$ cat config.mk
export PLATFORM = ihp-sg13g2
export DESIGN_NAME = text_terminal
export DESIGN_NICKNAME = d
export VERILOG_FILES = /design/src/rtl/text_terminal_pkg.sv /design/src/rtl/text_terminal_ram.sv /design/src/rtl/text_terminal.sv
export SDC_FILE = /design/constraint.sdc
export NUM_CORES = 1
export LEC_CHECK = 0
export ABC_AREA = 1
export BUFFER_PORTS_ARGS = -buffer_cell sg13g2_buf_2
export CORE_ASPECT_RATIO = 0.7
export CORE_MARGIN = 18
export CORE_UTILIZATION = 40
export DETAILED_ROUTE_END_ITERATION = 7
export GPL_ROUTABILITY_DRIVEN = 1
export HOLD_SLACK_MARGIN = 0.12
export SLEW_MARGIN = 10
export SYNTH_ARGS = -nofsm -noshare
export SYNTH_HDL_FRONTEND = slang
export SYNTH_SLANG_ARGS = --single-unit
$ cat constraint.sdc
create_clock -name clk -period 1.55 [get_ports clk]
set_input_delay 0.0775 -clock clk [delete_from_list [all_inputs] [get_ports clk]]
set_output_delay 0.0775 -clock clk [all_outputs]
set_load 0.005 [all_outputs]
$ cat src/rtl/text_terminal_pkg.sv
// Shared constants, control codes and FSM encoding for the character-cell text terminal.
package text_terminal_pkg;

    localparam int         COLS  = 16;
    localparam int         ROWS  = 8;
    localparam logic [7:0] BLANK = 8'h20;

    localparam logic [7:0] CH_BS = 8'h08;
    localparam logic [7:0] CH_LF = 8'h0A;
    localparam logic [7:0] CH_FF = 8'h0C;
    localparam logic [7:0] CH_CR = 8'h0D;

    typedef enum logic [1:0] {
        ST_IDLE   = 2'd0,
        ST_CLEAR  = 2'd1,
        ST_SCROLL = 2'd2
    } state_t;

    function automatic logic is_printable(input logic [7:0] b);
        return (b >= 8'h20) && (b <= 8'h7E);
    endfunction

endpackage

$ cat src/rtl/text_terminal_ram.sv
// Character store: one synchronous write port, one registered read port (old data on collision).
module text_ram #(
    parameter int         DEPTH   = 128,
    parameter int         AW      = 7,
    parameter int         DW      = 8,
    parameter logic [7:0] RST_VAL = 8'h20
) (
    input  logic          clk,
    input  logic          rst,
    input  logic          we,
    input  logic [AW-1:0] waddr,
    input  logic [DW-1:0] wdata,
    input  logic [AW-1:0] raddr,
    output logic [DW-1:0] rdata
);

    logic [DW-1:0] mem [DEPTH];
    logic [DW-1:0] rdata_reg;

    always_ff @(posedge clk) begin
        if (we) begin
            mem[waddr] <= wdata;
        end
    end

    // Only the output register is reset; the array itself stays reset-free.
    always_ff @(posedge clk) begin
        if (rst) begin
            rdata_reg <= DW'(RST_VAL);
        end else begin
            rdata_reg <= mem[raddr];
        end
    end

    assign rdata = rdata_reg;

endmodule

$ cat src/rtl/text_terminal.sv
// Text terminal: byte-stream decoder, cursor, hardware scroll via a rotating top-row offset.
module text_terminal
    import text_terminal_pkg::*;
#(
    parameter int         COLS  = text_terminal_pkg::COLS,
    parameter int         ROWS  = text_terminal_pkg::ROWS,
    parameter logic [7:0] BLANK = text_terminal_pkg::BLANK
) (
    input  logic                          clk,
    input  logic                          rst,
    input  logic                          in_valid,
    input  logic [7:0]                    in_data,
    output logic                          in_ready,
    input  logic [$clog2(ROWS*COLS)-1:0]  rd_idx,
    output logic [7:0]                    rd_char,
    output logic [$clog2(ROWS)-1:0]       cur_row,
    output logic [$clog2(COLS)-1:0]       cur_col
);

    localparam int COL_W  = $clog2(COLS);
    localparam int ROW_W  = $clog2(ROWS);
    localparam int ADDR_W = $clog2(ROWS*COLS);
    localparam int CELLS  = ROWS * COLS;

    state_t             state_reg, state_next;
    logic [ADDR_W-1:0]  cnt_reg, cnt_next;
    logic [ROW_W-1:0]   row_reg, row_next;
    logic [COL_W-1:0]   col_reg, col_next;
    logic [ROW_W-1:0]   top_reg, top_next;
    logic [ROW_W-1:0]   srow_reg, srow_next;

    logic               accept;
    logic               printable;
    logic               newline;
    logic [COL_W-1:0]   col_dec;
    logic [ROW_W-1:0]   cur_phys_row;
    logic [ROW_W-1:0]   rd_phys_row;

    logic               we;
    logic [ADDR_W-1:0]  waddr;
    logic [7:0]         wdata;

    assign accept       = in_valid && (state_reg == ST_IDLE);
    assign printable    = is_printable(in_data);
    assign newline      = accept && ((printable && (col_reg == COL_W'(COLS-1))) || (in_data == CH_LF));
    assign col_dec      = col_reg - 1'b1;
    assign cur_phys_row = row_reg + top_reg;
    assign rd_phys_row  = rd_idx[ADDR_W-1:COL_W] + top_reg;

    always_ff @(posedge clk) begin
        if (rst) begin
            state_reg <= ST_CLEAR;
            cnt_reg   <= '0;
            row_reg   <= '0;
            col_reg   <= '0;
            top_reg   <= '0;
            srow_reg  <= '0;
        end else begin
            state_reg <= state_next;
            cnt_reg   <= cnt_next;
            row_reg   <= row_next;
            col_reg   <= col_next;
            top_reg   <= top_next;
            srow_reg  <= srow_next;
        end
    end

    always_comb begin
        state_next = state_reg;
        cnt_next   = cnt_reg;
        row_next   = row_reg;
        col_next   = col_reg;
        top_next   = top_reg;
        srow_next  = srow_reg;
        unique case (state_reg)
            ST_CLEAR: begin
                cnt_next = cnt_reg + 1'b1;
                if (cnt_reg == ADDR_W'(CELLS-1)) begin
                    state_next = ST_IDLE;
                    row_next   = '0;
                    col_next   = '0;
                    top_next   = '0;
                end
            end
            ST_SCROLL: begin
                cnt_next = cnt_reg + 1'b1;
                if (cnt_reg[COL_W-1:0] == COL_W'(COLS-1)) begin
                    state_next = ST_IDLE;
                end
            end
            ST_IDLE: begin
                if (accept) begin
                    if (printable) begin
                        col_next = col_reg + 1'b1;
                    end else if (in_data == CH_CR) begin
                        col_next = '0;
                    end else if ((in_data == CH_BS) && (col_reg != '0)) begin
                        col_next = col_dec;
                    end else if (in_data == CH_FF) begin
                        state_next = ST_CLEAR;
                        cnt_next   = '0;
                    end
                    // Scrolling only moves the top offset; the old top row becomes the new bottom row.
                    if (newline) begin
                        col_next = '0;
                        if (row_reg != ROW_W'(ROWS-1)) begin
                            row_next = row_reg + 1'b1;
                        end else begin
                            top_next   = top_reg + 1'b1;
                            srow_next  = top_reg;
                            state_next = ST_SCROLL;
                            cnt_next   = '0;
                        end
                    end
                end
            end
            default: begin
                state_next = ST_CLEAR;
                cnt_next   = '0;
            end
        endcase
    end

    always_comb begin
        in_ready = (state_reg == ST_IDLE);
        we       = 1'b0;
        waddr    = {cur_phys_row, col_reg};
        wdata    = in_data;
        unique case (state_reg)
            ST_CLEAR: begin
                we    = 1'b1;
                waddr = cnt_reg;
                wdata = BLANK;
            end
            ST_SCROLL: begin
                we    = 1'b1;
                waddr = {srow_reg, cnt_reg[COL_W-1:0]};
                wdata = BLANK;
            end
            ST_IDLE: begin
                if (accept && printable) begin
                    we = 1'b1;
                end else if (accept && (in_data == CH_BS) && (col_reg != '0)) begin
                    we    = 1'b1;
                    waddr = {cur_phys_row, col_dec};
                    wdata = BLANK;
                end
            end
            default: begin
                we = 1'b0;
            end
        endcase
    end

    text_ram #(
        .DEPTH   (CELLS),
        .AW      (ADDR_W),
        .DW      (8),
        .RST_VAL (BLANK)
    ) u_ram (
        .clk   (clk),
        .rst   (rst),
        .we    (we),
        .waddr (waddr),
        .wdata (wdata),
        .raddr ({rd_phys_row, rd_idx[COL_W-1:0]}),
        .rdata (rd_char)
    );

    assign cur_row = row_reg;
    assign cur_col = col_reg;

endmodule

$ cat ihp-sg13g2_excerpts/config.mk
# Excerpt of ihp-sg13g2/config.mk
# The design's config.mk overrides what is set with ?=.
export DONT_USE_CELLS += \
sg13g2_lgcp_1 \
sg13g2_sighold \
sg13g2_slgcp_1 \
sg13g2_dfrbp_2
export IO_PLACER_V ?= Metal2
export IO_PLACER_H ?= Metal3
export CORE_MARGIN ?= 17.5
export PLACE_DENSITY ?= 0.65
export MIN_ROUTING_LAYER    ?= Metal2
export MAX_ROUTING_LAYER    ?= Metal5
$ cat ihp-sg13g2_excerpts/tech.lef
# Excerpt of ihp-sg13g2/lef/sg13g2_tech.lef
LAYER Metal1
  TYPE ROUTING ;
  DIRECTION HORIZONTAL ;
  PITCH 0.42 ;
  WIDTH 0.16 ;
END Metal1
LAYER Metal2
  TYPE ROUTING ;
  DIRECTION VERTICAL ;
  PITCH 0.48 ;
  WIDTH 0.20 ;
END Metal2
LAYER Metal3
  TYPE ROUTING ;
  DIRECTION HORIZONTAL ;
  PITCH 0.42 ;
  WIDTH 0.20 ;
END Metal3
LAYER Metal4
  TYPE ROUTING ;
  DIRECTION VERTICAL ;
  PITCH 0.48 ;
  WIDTH 0.20 ;
END Metal4
LAYER Metal5
  TYPE ROUTING ;
  DIRECTION HORIZONTAL ;
  PITCH 0.42 ;
  WIDTH 0.20 ;
END Metal5
# Excerpt of ihp-sg13g2/lef/sg13g2_stdcell.lef
SITE CoreSite
  CLASS CORE ;
  SIZE 0.48 BY 3.78 ;
END CoreSite
$ cat ihp-sg13g2_excerpts/setRC.tcl
# Excerpt of ihp-sg13g2/setRC.tcl
# kohm/um and pF/um, for estimates until the routed wires are extracted.
set_layer_rc -layer Metal2 -resistance 2.53519E-03 -capacitance 1.69121E-04
set_layer_rc -layer Metal3 -resistance 1.54329E-03 -capacitance 1.82832E-04
set_layer_rc -layer Metal4 -resistance 6.31424E-04 -capacitance 1.66454E-04
set_layer_rc -layer Metal5 -resistance 6.84051E-04 -capacitance 8.57431E-05
set_wire_rc -signal -resistance 2.07259E-03 -capacitance 1.73072E-04
set_wire_rc -clock -resistance 2.48603E-03 -capacitance 1.44812E-04
$ cat ihp-sg13g2_excerpts/cells.lib
/* Parts of the Liberty data used for synthesis and timing (excerpt, values as in the source). It
   holds, for a selection of cell families, the type with the most instances after synthesis. It
   also covers part of the worst setup path after synthesis. Some of that path's arcs have their
   delay table, with only the index points near the path's slews and loads. Everything else is left
   out. */
/* ihp-sg13g2/lib/sg13g2_stdcell_typ_1p20V_25C.lib */
library (sg13g2_stdcell_typ_1p20V_25C) {
  delay_model : table_lookup;
  capacitive_load_unit (1,pf);
  leakage_power_unit : "1pW";
  time_unit : "1ns";
  voltage_unit : "1V";
  nom_temperature : 25;
  nom_voltage : 1.2;
  operating_conditions (sg13g2_stdcell_typ_1p20V_25C) {
    process : 1;
    temperature : 25;
    voltage : 1.2;
  }
  lu_table_template (TIMING_DELAY_7x7ds1) {
    variable_1 : input_net_transition;
    variable_2 : total_output_net_capacitance;
  }
  cell (sg13g2_a21oi_1) {
    area : 9.072;
    cell_leakage_power : 114.477;
    pin (Y) {
      direction : "output";
      function : "!((A1*A2)+B1)";
    }
    pin (A1) {
      direction : "input";
      capacitance : 0.00301392;
      rise_capacitance : 0.00298592;
      fall_capacitance : 0.00304192;
    }
    pin (A2) {
      direction : "input";
      capacitance : 0.00304949;
      rise_capacitance : 0.00309582;
      fall_capacitance : 0.00300316;
    }
    pin (B1) {
      direction : "input";
      capacitance : 0.00287829;
      rise_capacitance : 0.0029488;
      fall_capacitance : 0.00280779;
    }
  }
  cell (sg13g2_buf_8) {
    area : 23.5872;
    pin (X) {
      direction : "output";
      function : "A";
      timing () {
        related_pin : "A";
        timing_sense : positive_unate;
        timing_type : combinational;
        cell_rise (TIMING_DELAY_7x7ds1) {
          index_1 ("0.0186, 0.0966");
          index_2 ("0.001, 0.1872");
          values ( \
            "0.0558704, 0.128711", \
            "0.0936785, 0.167695" \
          );
        }
      }
    }
    pin (A) {
      direction : "input";
      capacitance : 0.00856578;
      rise_capacitance : 0.00870885;
      fall_capacitance : 0.00842272;
    }
  }
  cell (sg13g2_dfrbpq_1) {
    area : 48.9888;
    cell_leakage_power : 510.516;
    pin (Q) {
      direction : "output";
      function : "IQ";
      timing () {
        related_pin : "CLK";
        timing_sense : non_unate;
        timing_type : rising_edge;
        cell_rise (TIMING_DELAY_7x7ds1) {
          index_1 ("0.0186, 0.0966");
          index_2 ("0.001, 0.0234, 0.039");
          values ( \
            "0.156312, 0.221556, 0.264872", \
            "0.193883, 0.259702, 0.303134" \
          );
        }
      }
    }
    pin (CLK) {
      direction : "input";
      capacitance : 0.00276968;
      rise_capacitance : 0.00296935;
      fall_capacitance : 0.00253673;
    }
    pin (D) {
      direction : "input";
      capacitance : 0.00141962;
      rise_capacitance : 0.00140953;
      fall_capacitance : 0.00142972;
    }
    pin (RESET_B) {
      direction : "input";
      capacitance : 0.00508666;
      rise_capacitance : 0.00509659;
      fall_capacitance : 0.00507838;
    }
    ff (IQ,IQN) {
      clear : "RESET_B'";
      clocked_on : "CLK";
      next_state : "D";
    }
  }
  cell (sg13g2_inv_1) {
    area : 5.4432;
    cell_leakage_power : 63.0032;
    pin (Y) {
      direction : "output";
      function : "!(A)";
    }
    pin (A) {
      direction : "input";
      capacitance : 0.00286745;
      rise_capacitance : 0.0029192;
      fall_capacitance : 0.00281571;
    }
  }
  cell (sg13g2_inv_2) {
    area : 7.2576;
    pin (Y) {
      direction : "output";
      function : "!(A)";
      timing () {
        related_pin : "A";
        timing_sense : negative_unate;
        timing_type : combinational;
        cell_rise (TIMING_DELAY_7x7ds1) {
          index_1 ("0.0186, 0.0966");
          index_2 ("0.001, 0.0468");
          values ( \
            "0.0178818, 0.0843021", \
            "0.0336635, 0.126716" \
          );
        }
      }
    }
    pin (A) {
      direction : "input";
      capacitance : 0.00567488;
      rise_capacitance : 0.0057764;
      fall_capacitance : 0.00557335;
    }
  }
  cell (sg13g2_nand2_1) {
    area : 7.2576;
    cell_leakage_power : 81.2456;
    pin (Y) {
      direction : "output";
      function : "!(A*B)";
    }
    pin (A) {
      direction : "input";
      capacitance : 0.00288593;
      rise_capacitance : 0.00292764;
      fall_capacitance : 0.00284422;
    }
    pin (B) {
      direction : "input";
      capacitance : 0.00297812;
      rise_capacitance : 0.00309603;
      fall_capacitance : 0.0028602;
    }
  }
  cell (sg13g2_nor2_1) {
    area : 7.2576;
    cell_leakage_power : 82.9235;
    pin (Y) {
      direction : "output";
      function : "!(A+B)";
    }
    pin (A) {
      direction : "input";
      capacitance : 0.00304068;
      rise_capacitance : 0.00301218;
      fall_capacitance : 0.00306918;
    }
    pin (B) {
      direction : "input";
      capacitance : 0.00291906;
      rise_capacitance : 0.00299277;
      fall_capacitance : 0.00284534;
    }
  }
  cell (sg13g2_nor2_2) {
    area : 10.8864;
    pin (Y) {
      direction : "output";
      function : "!(A+B)";
      timing () {
        related_pin : "B";
        timing_sense : negative_unate;
        timing_type : combinational;
        cell_rise (TIMING_DELAY_7x7ds1) {
          index_1 ("0.0186, 0.0966, 0.174");
          index_2 ("0.001, 0.0234");
          values ( \
            "0.0310609, 0.0993172", \
            "0.0515849, 0.133242", \
            "0.062146, 0.161613" \
          );
        }
      }
    }
    pin (A) {
      direction : "input";
      capacitance : 0.00580332;
      rise_capacitance : 0.0057576;
      fall_capacitance : 0.00584904;
    }
    pin (B) {
      direction : "input";
      capacitance : 0.00560432;
      rise_capacitance : 0.00575112;
      fall_capacitance : 0.00545751;
    }
  }
}
## The excerpt's cells in the synthesized netlist

Instances and area:

| cell type | number | total area (sq um) |
|---|---|---|
| nand2_1 | 2499 | 18136.7 |
| dfrbpq_1 | 1054 | 51634.2 |
| inv_1 | 347 | 1888.8 |
| a21oi_1 | 283 | 2567.4 |
| nor2_1 | 230 | 1669.2 |
| buf_8 | 215 | 5071.2 |
| nor2_2 | 24 | 261.3 |
| inv_2 | 8 | 58.1 |
| types not in the excerpt (25) | 2749 | 27050.8 |
| total | 7409 | 108337.7 |

## Cell delays on the worst setup path before layout

OpenSTA, ideal clock, no wires.

| launch | value |
|---|---|
| path kind | register to register |
| launch clock arrival | 0.0000 ns |

Arcs:

| cell type | pins | transitions | input transition (ns) | fanout | load capacitance (pF) | cell delay (ns) | output arrival (ns) |
|---|---|---|---|---|---|---|---|
| dfrbpq_1 | CLK->Q | rise->rise | 0.0000 | 2 | 0.0172 | 0.1944 | 0.1944 |
| inv_4 | A->Y | rise->fall | 0.0792 | 4 | 0.0144 | 0.0399 | 0.2342 |
| nor2_2 | B->Y | fall->rise | 0.0273 | 5 | 0.0181 | 0.0866 | 0.3208 |
| inv_2 | A->Y | rise->fall | 0.0935 | 2 | 0.0083 | 0.0467 | 0.3675 |
| nand2_2 | A->Y | fall->rise | 0.0318 | 1 | 0.0087 | 0.0354 | 0.4029 |
| buf_8 | A->X | rise->rise | 0.0393 | 5 | 0.0231 | 0.0746 | 0.4775 |
| inv_4 | A->Y | rise->fall | 0.0259 | 2 | 0.0113 | 0.0242 | 0.5017 |
| buf_8 | A->X | fall->fall | 0.0162 | 10 | 0.0312 | 0.0725 | 0.5743 |
| nand3_1 | B->Y | fall->rise | 0.0271 | 1 | 0.0057 | 0.0462 | 0.6205 |
| nand2_2 | A->Y | rise->fall | 0.0487 | 3 | 0.0140 | 0.0666 | 0.6870 |
| inv_2 | A->Y | fall->rise | 0.0595 | 2 | 0.0091 | 0.0403 | 0.7273 |
| nand3_1 | B->Y | rise->fall | 0.0333 | 1 | 0.0026 | 0.0678 | 0.7952 |
| buf_2 | A->X | fall->fall | 0.0532 | 4 | 0.0232 | 0.1073 | 0.9024 |
| nor3_2 | B->Y | fall->rise | 0.0486 | 1 | 0.0087 | 0.1089 | 1.0113 |
| buf_8 | A->X | rise->rise | 0.0929 | 9 | 0.0408 | 0.1077 | 1.1190 |
| buf_16 | A->X | rise->rise | 0.0366 | 10 | 0.0639 | 0.0772 | 1.1962 |
| buf_8 | A->X | rise->rise | 0.0305 | 10 | 0.0292 | 0.0727 | 1.2689 |
| nand3_1 | A->Y | rise->fall | 0.0285 | 1 | 0.0029 | 0.0586 | 1.3275 |
| nand2_1 | B->Y | fall->rise | 0.0626 | 1 | 0.0014 | 0.0423 | 1.3698 |

| end of the path | value |
|---|---|
| data arrival time | 1.3698 ns |
| required time | 1.4316 ns |
| slack | 0.0618 ns |

==> flow_summary.json <==
{
  "routed_wl_mm": 266.6,
  "gp_congestion": 0.4879,
  "worstSetupPathType": "reg -> reg",
  "maxCapViolCount": 0,
  "drtIter0Drc": 2782,
  "peakVddDrop_mv": 24.48,
  "track_usage": 0.1079,
  "pwr_density_cell_nw_per_um2": 490.4,
  "crit_fanout": 8,
  "multi_input_area_um2": 44180,
  "nFillCells": 15242,
  "timing.rr.start": "cur_col[1]",
  "cp-endpoint": "u_ram.mem[110][2]",
  "max_freq_mhz": 567.1,
  "yosysSeqAreaShare": 0.4766,
  "final-setup-viol-count": 1030,
  "use_metal3": 0.2063,
  "path_clk_slew_ns": 0.02,
  "num_antenna_cells": 0,
  "die_w_um": 658.0,
  "seqPwrFrac": 0.547,
  "violations": "fanout limit, setup timing",
  "portBuffers": 33,
  "worstSetupStartpointType": "flop",
  "grt_pass1_vias": 54989,
  "outcome": "complete, but fails checks",
  "dieHeight_um": 471.4,
  "seq_area_um2": 51640,
  "finalPower_w": 0.06731,
  "period_minus_slack_ns": 1.763,
  "yosys_warnings": 1,
  "synth_ff_type": "dfrbpq_1",
  "place_ws_ns": -0.5838,
  "htree_levels": 5,
  "top_usage_layer": "Metal2",
  "clockBufferDepth": 4,
  "netlist_area_um2": 108300,
  "via_per_inst": 5.570,
  "r2r-end": "u_ram.mem[110][2]",
  "final_nets": 9577,
  "ys_ff_latch": 1054,
  "grtUsagemetal2": 0.2246,
  "skew_ns": 0.02654,
  "ios": 34,
  "fin_ws_ns": -0.2134,
  "well_tap_count": 0,
  "largest_register_ffs": 1024,
  "ff2ff_path_depth": 21,
  "startpoint": "cur_col[1]",
  "min_path_type": "in -> reg",
  "cts_tree": "done",
  "rrSetupSlack_ns": -0.21,
  "rsz0062_at_grt": "yes",
  "leakage_nw": 9124,
  "swShare": 0.1702,
  "post_drt_wl_per_cell_um": 27.88,
  "grt_max_degree": 17,
  "required_ns": 1.86,
  "fin_setup_tns_ns": -114.39,
  "initial_core_util": 0.4045,
  "dr_total_vias": 53263,
  "ant_nets": 0,
  "hold_viol_final": 0,
  "ys_types": 33,
  "p_int_w": 0.05585,
  "dpl.hpwl_mm": 205.2,
  "drt_drc_violations_left": 0,
  "arrival_ns": 2.08,
  "syn_area_per_cell_um2": 14.62,
  "drv_fanout": 1,
  "area_delta_synth_final_pct": 26.69,
  "row_count": 114,
  "clock-sinks": 1054,
  "tightest_slew_ns": 0.3527,
  "metal4_usage": 0.0006096,
  "coreArea_um2": 267900,
  "first_pass_iters": 5,
  "max_slew_margin": 0.8593,
  "combPwrFrac": 0.062,
  "grt_overflow_total": 0,
  "syn_inst": 7409,
  "clockPowerShare": 0.391,
  "cts_buffers": 181,
  "drive_gt1_frac": 0.1573,
  "slew_viol_final": 0,
  "fin_crit_sh": 1.138,
  "p_sw_w": 0.01145,
  "dieArea_um2": 310200,
  "cp-end-kind": "flop",
  "grt_pass1_wl_mm": 396.5,
  "clk_latency_ns": 0.44,
  "cts_root_buffer": "buf_16",
  "antenna_found_initial": 2
}
[cells by family (layout without fill, tap and decap cells)]
kind of cell / Yosys count / in the layout / synth area share
simple gates: 4857 / 4857 / 0.3674
compound gates: 384 / 384 / 0.03236
flops: 1054 / 1054 / 0.4766
other cells: 1 / 1054 / 0.00006699
xor+xnor: 10 / 10 / 0.001340
buf+inv: 1103 / 2203 / 0.1222
[final cells by class]
| cell class | instances | share of cell area |
|---|---|---|
| Clock buffer | 185 | 0.06114 |
| Sequential cell | 1054 | 0.3762 |
| Tie cell | 1054 | 0.05573 |
| Inverter | 358 | 0.01445 |
| Clock inverter | 1 | 0.00005288 |
| Multi-Input combinational cell | 5251 | 0.3219 |
| Timing Repair Buffer | 1659 | 0.1705 |
[routing by layer]
metal | vias up | part of all wire | wire length, µm
Metal1 | 27795 | - | -
Metal3 | 1255 | 0.52 | 137700
Metal2 | 24184 | 0.45 | 120800
Metal5 | - | 0.0021 | 566
Metal4 | 29 | 0.028 | 7529
[layout by cell type, fill, tap and decap left out, drive strengths merged, types with 3 or more instances in the layout]
master	count
nand2b	325
nand4	3
o21ai	95
and2	8
xnor2	6
a22oi	3
nand3b	133
inv	359
dfrbpq	1054
buf	1831
nor3	52
xor2	4
nor2b	20
nand3	1519
a21oi	285
nor2	254
dlygate4sd3	13
tiehi	1054
nand2	2541
[timing repair]
item / 4_1_cts / 5_1_grt
endpoints found under the hold margin: 30 / 0
pin swaps: 34 / 79
resized for setup: 158 / 359
setup endpoints to repair: 1011 / 1049
setup buffers: 24 / 41
hold buffers: 13 / 0
[worst min-delay path by stage]
stage | startpoint | slack, ns | cells after the start | end
after detailed placement | rst | 0.24 | 2 | top_reg[2]
after floorplan | rst | 0.22 | 2 | top_reg[0]
after global placement | rst | 0.24 | 2 | top_reg[2]
after global routing | in_data[5] | 0.20 | 7 | u_ram.mem[8][5]
final | in_data[1] | 0.24 | 8 | cur_col[0]
after CTS | in_data[1] | 0.12 | 8 | cur_col[0]
[cell usage after synthesis, types with 2 or more instances]
cell type	instances	area share
inv_1	347	0.017
a22oi_1	3	0.00030
buf_4	137	0.018
nor3_2	10	0.0015
xnor2_1	6	0.00080
inv_4	3	0.00030
o21ai_1	95	0.0080
nor2_2	24	0.0024
nand2_1	2499	0.17
buf_1	151	0.010
nand2_2	42	0.0042
nor2b_1	19	0.0016
nand2b_1	324	0.027
nand3_1	1519	0.13
nand4_1	3	0.00030
and2_1	8	0.00067
inv_2	8	0.00054
buf_8	215	0.047
a21oi_1	283	0.024
buf_2	217	0.018
a21oi_2	2	0.00027
nor2_1	230	0.015
dfrbpq_1	1054	0.48
nor3_1	42	0.0035
buf_16	25	0.010
nand3b_1	133	0.016
xor2_1	4	0.00054
[metrics by stage]
| stage | cell area [µm²] | std cells | hold WS (ns) | util |
|---|---|---|---|---|
| 3_3_place_gp | 124500 | 9289 | 0.2370 | 0.4646 |
| 6_report | 137300 | 9562 | 0.2416 | 0.5124 |
| 5_1_grt | 137300 | 9562 | 0.1956 | 0.5124 |
| 4_1_cts | 134500 | 9523 | 0.1249 | 0.5021 |
| 2_1_floorplan | 116000 | 8462 | 0.2183 | - |
| 3_5_place_dp | 124500 | 9300 | 0.2411 | 0.4649 |
[worst max-delay path, stage by stage (launching register included)]
cell and delay (ns):
dfrbpq_2 0.18, nor2_2 0.04, inv_2 0.03, nor2_2 0.04
nand2_1 0.05, nand2_2 0.06, nor2_2 0.07, nand2_2 0.09
buf_2 0.10, nand2_2 0.04, inv_2 0.03, nand2_2 0.04
nand3_1 0.08, buf_4 0.11, nor2_2 0.13, buf_8 0.15
buf_16 0.09, buf_16 0.08, nand2_1 0.05, buf_4 0.09
nand2_1 0.05, nand2_1 0.05
[power by group through the flow]
stage	Combinational, W	Clock, W	Sequential, W
floorplan	0.00220	0	0.0370
global placement	0.00366	0	0.0371
detailed placement	0.00369	0	0.0371
CTS	0.00387	0.0264	0.0368
global route	0.00451	0.0275	0.0368
finish	0.00417	0.0263	0.0368
No activity file was read; power rests on OpenSTA's default activity.
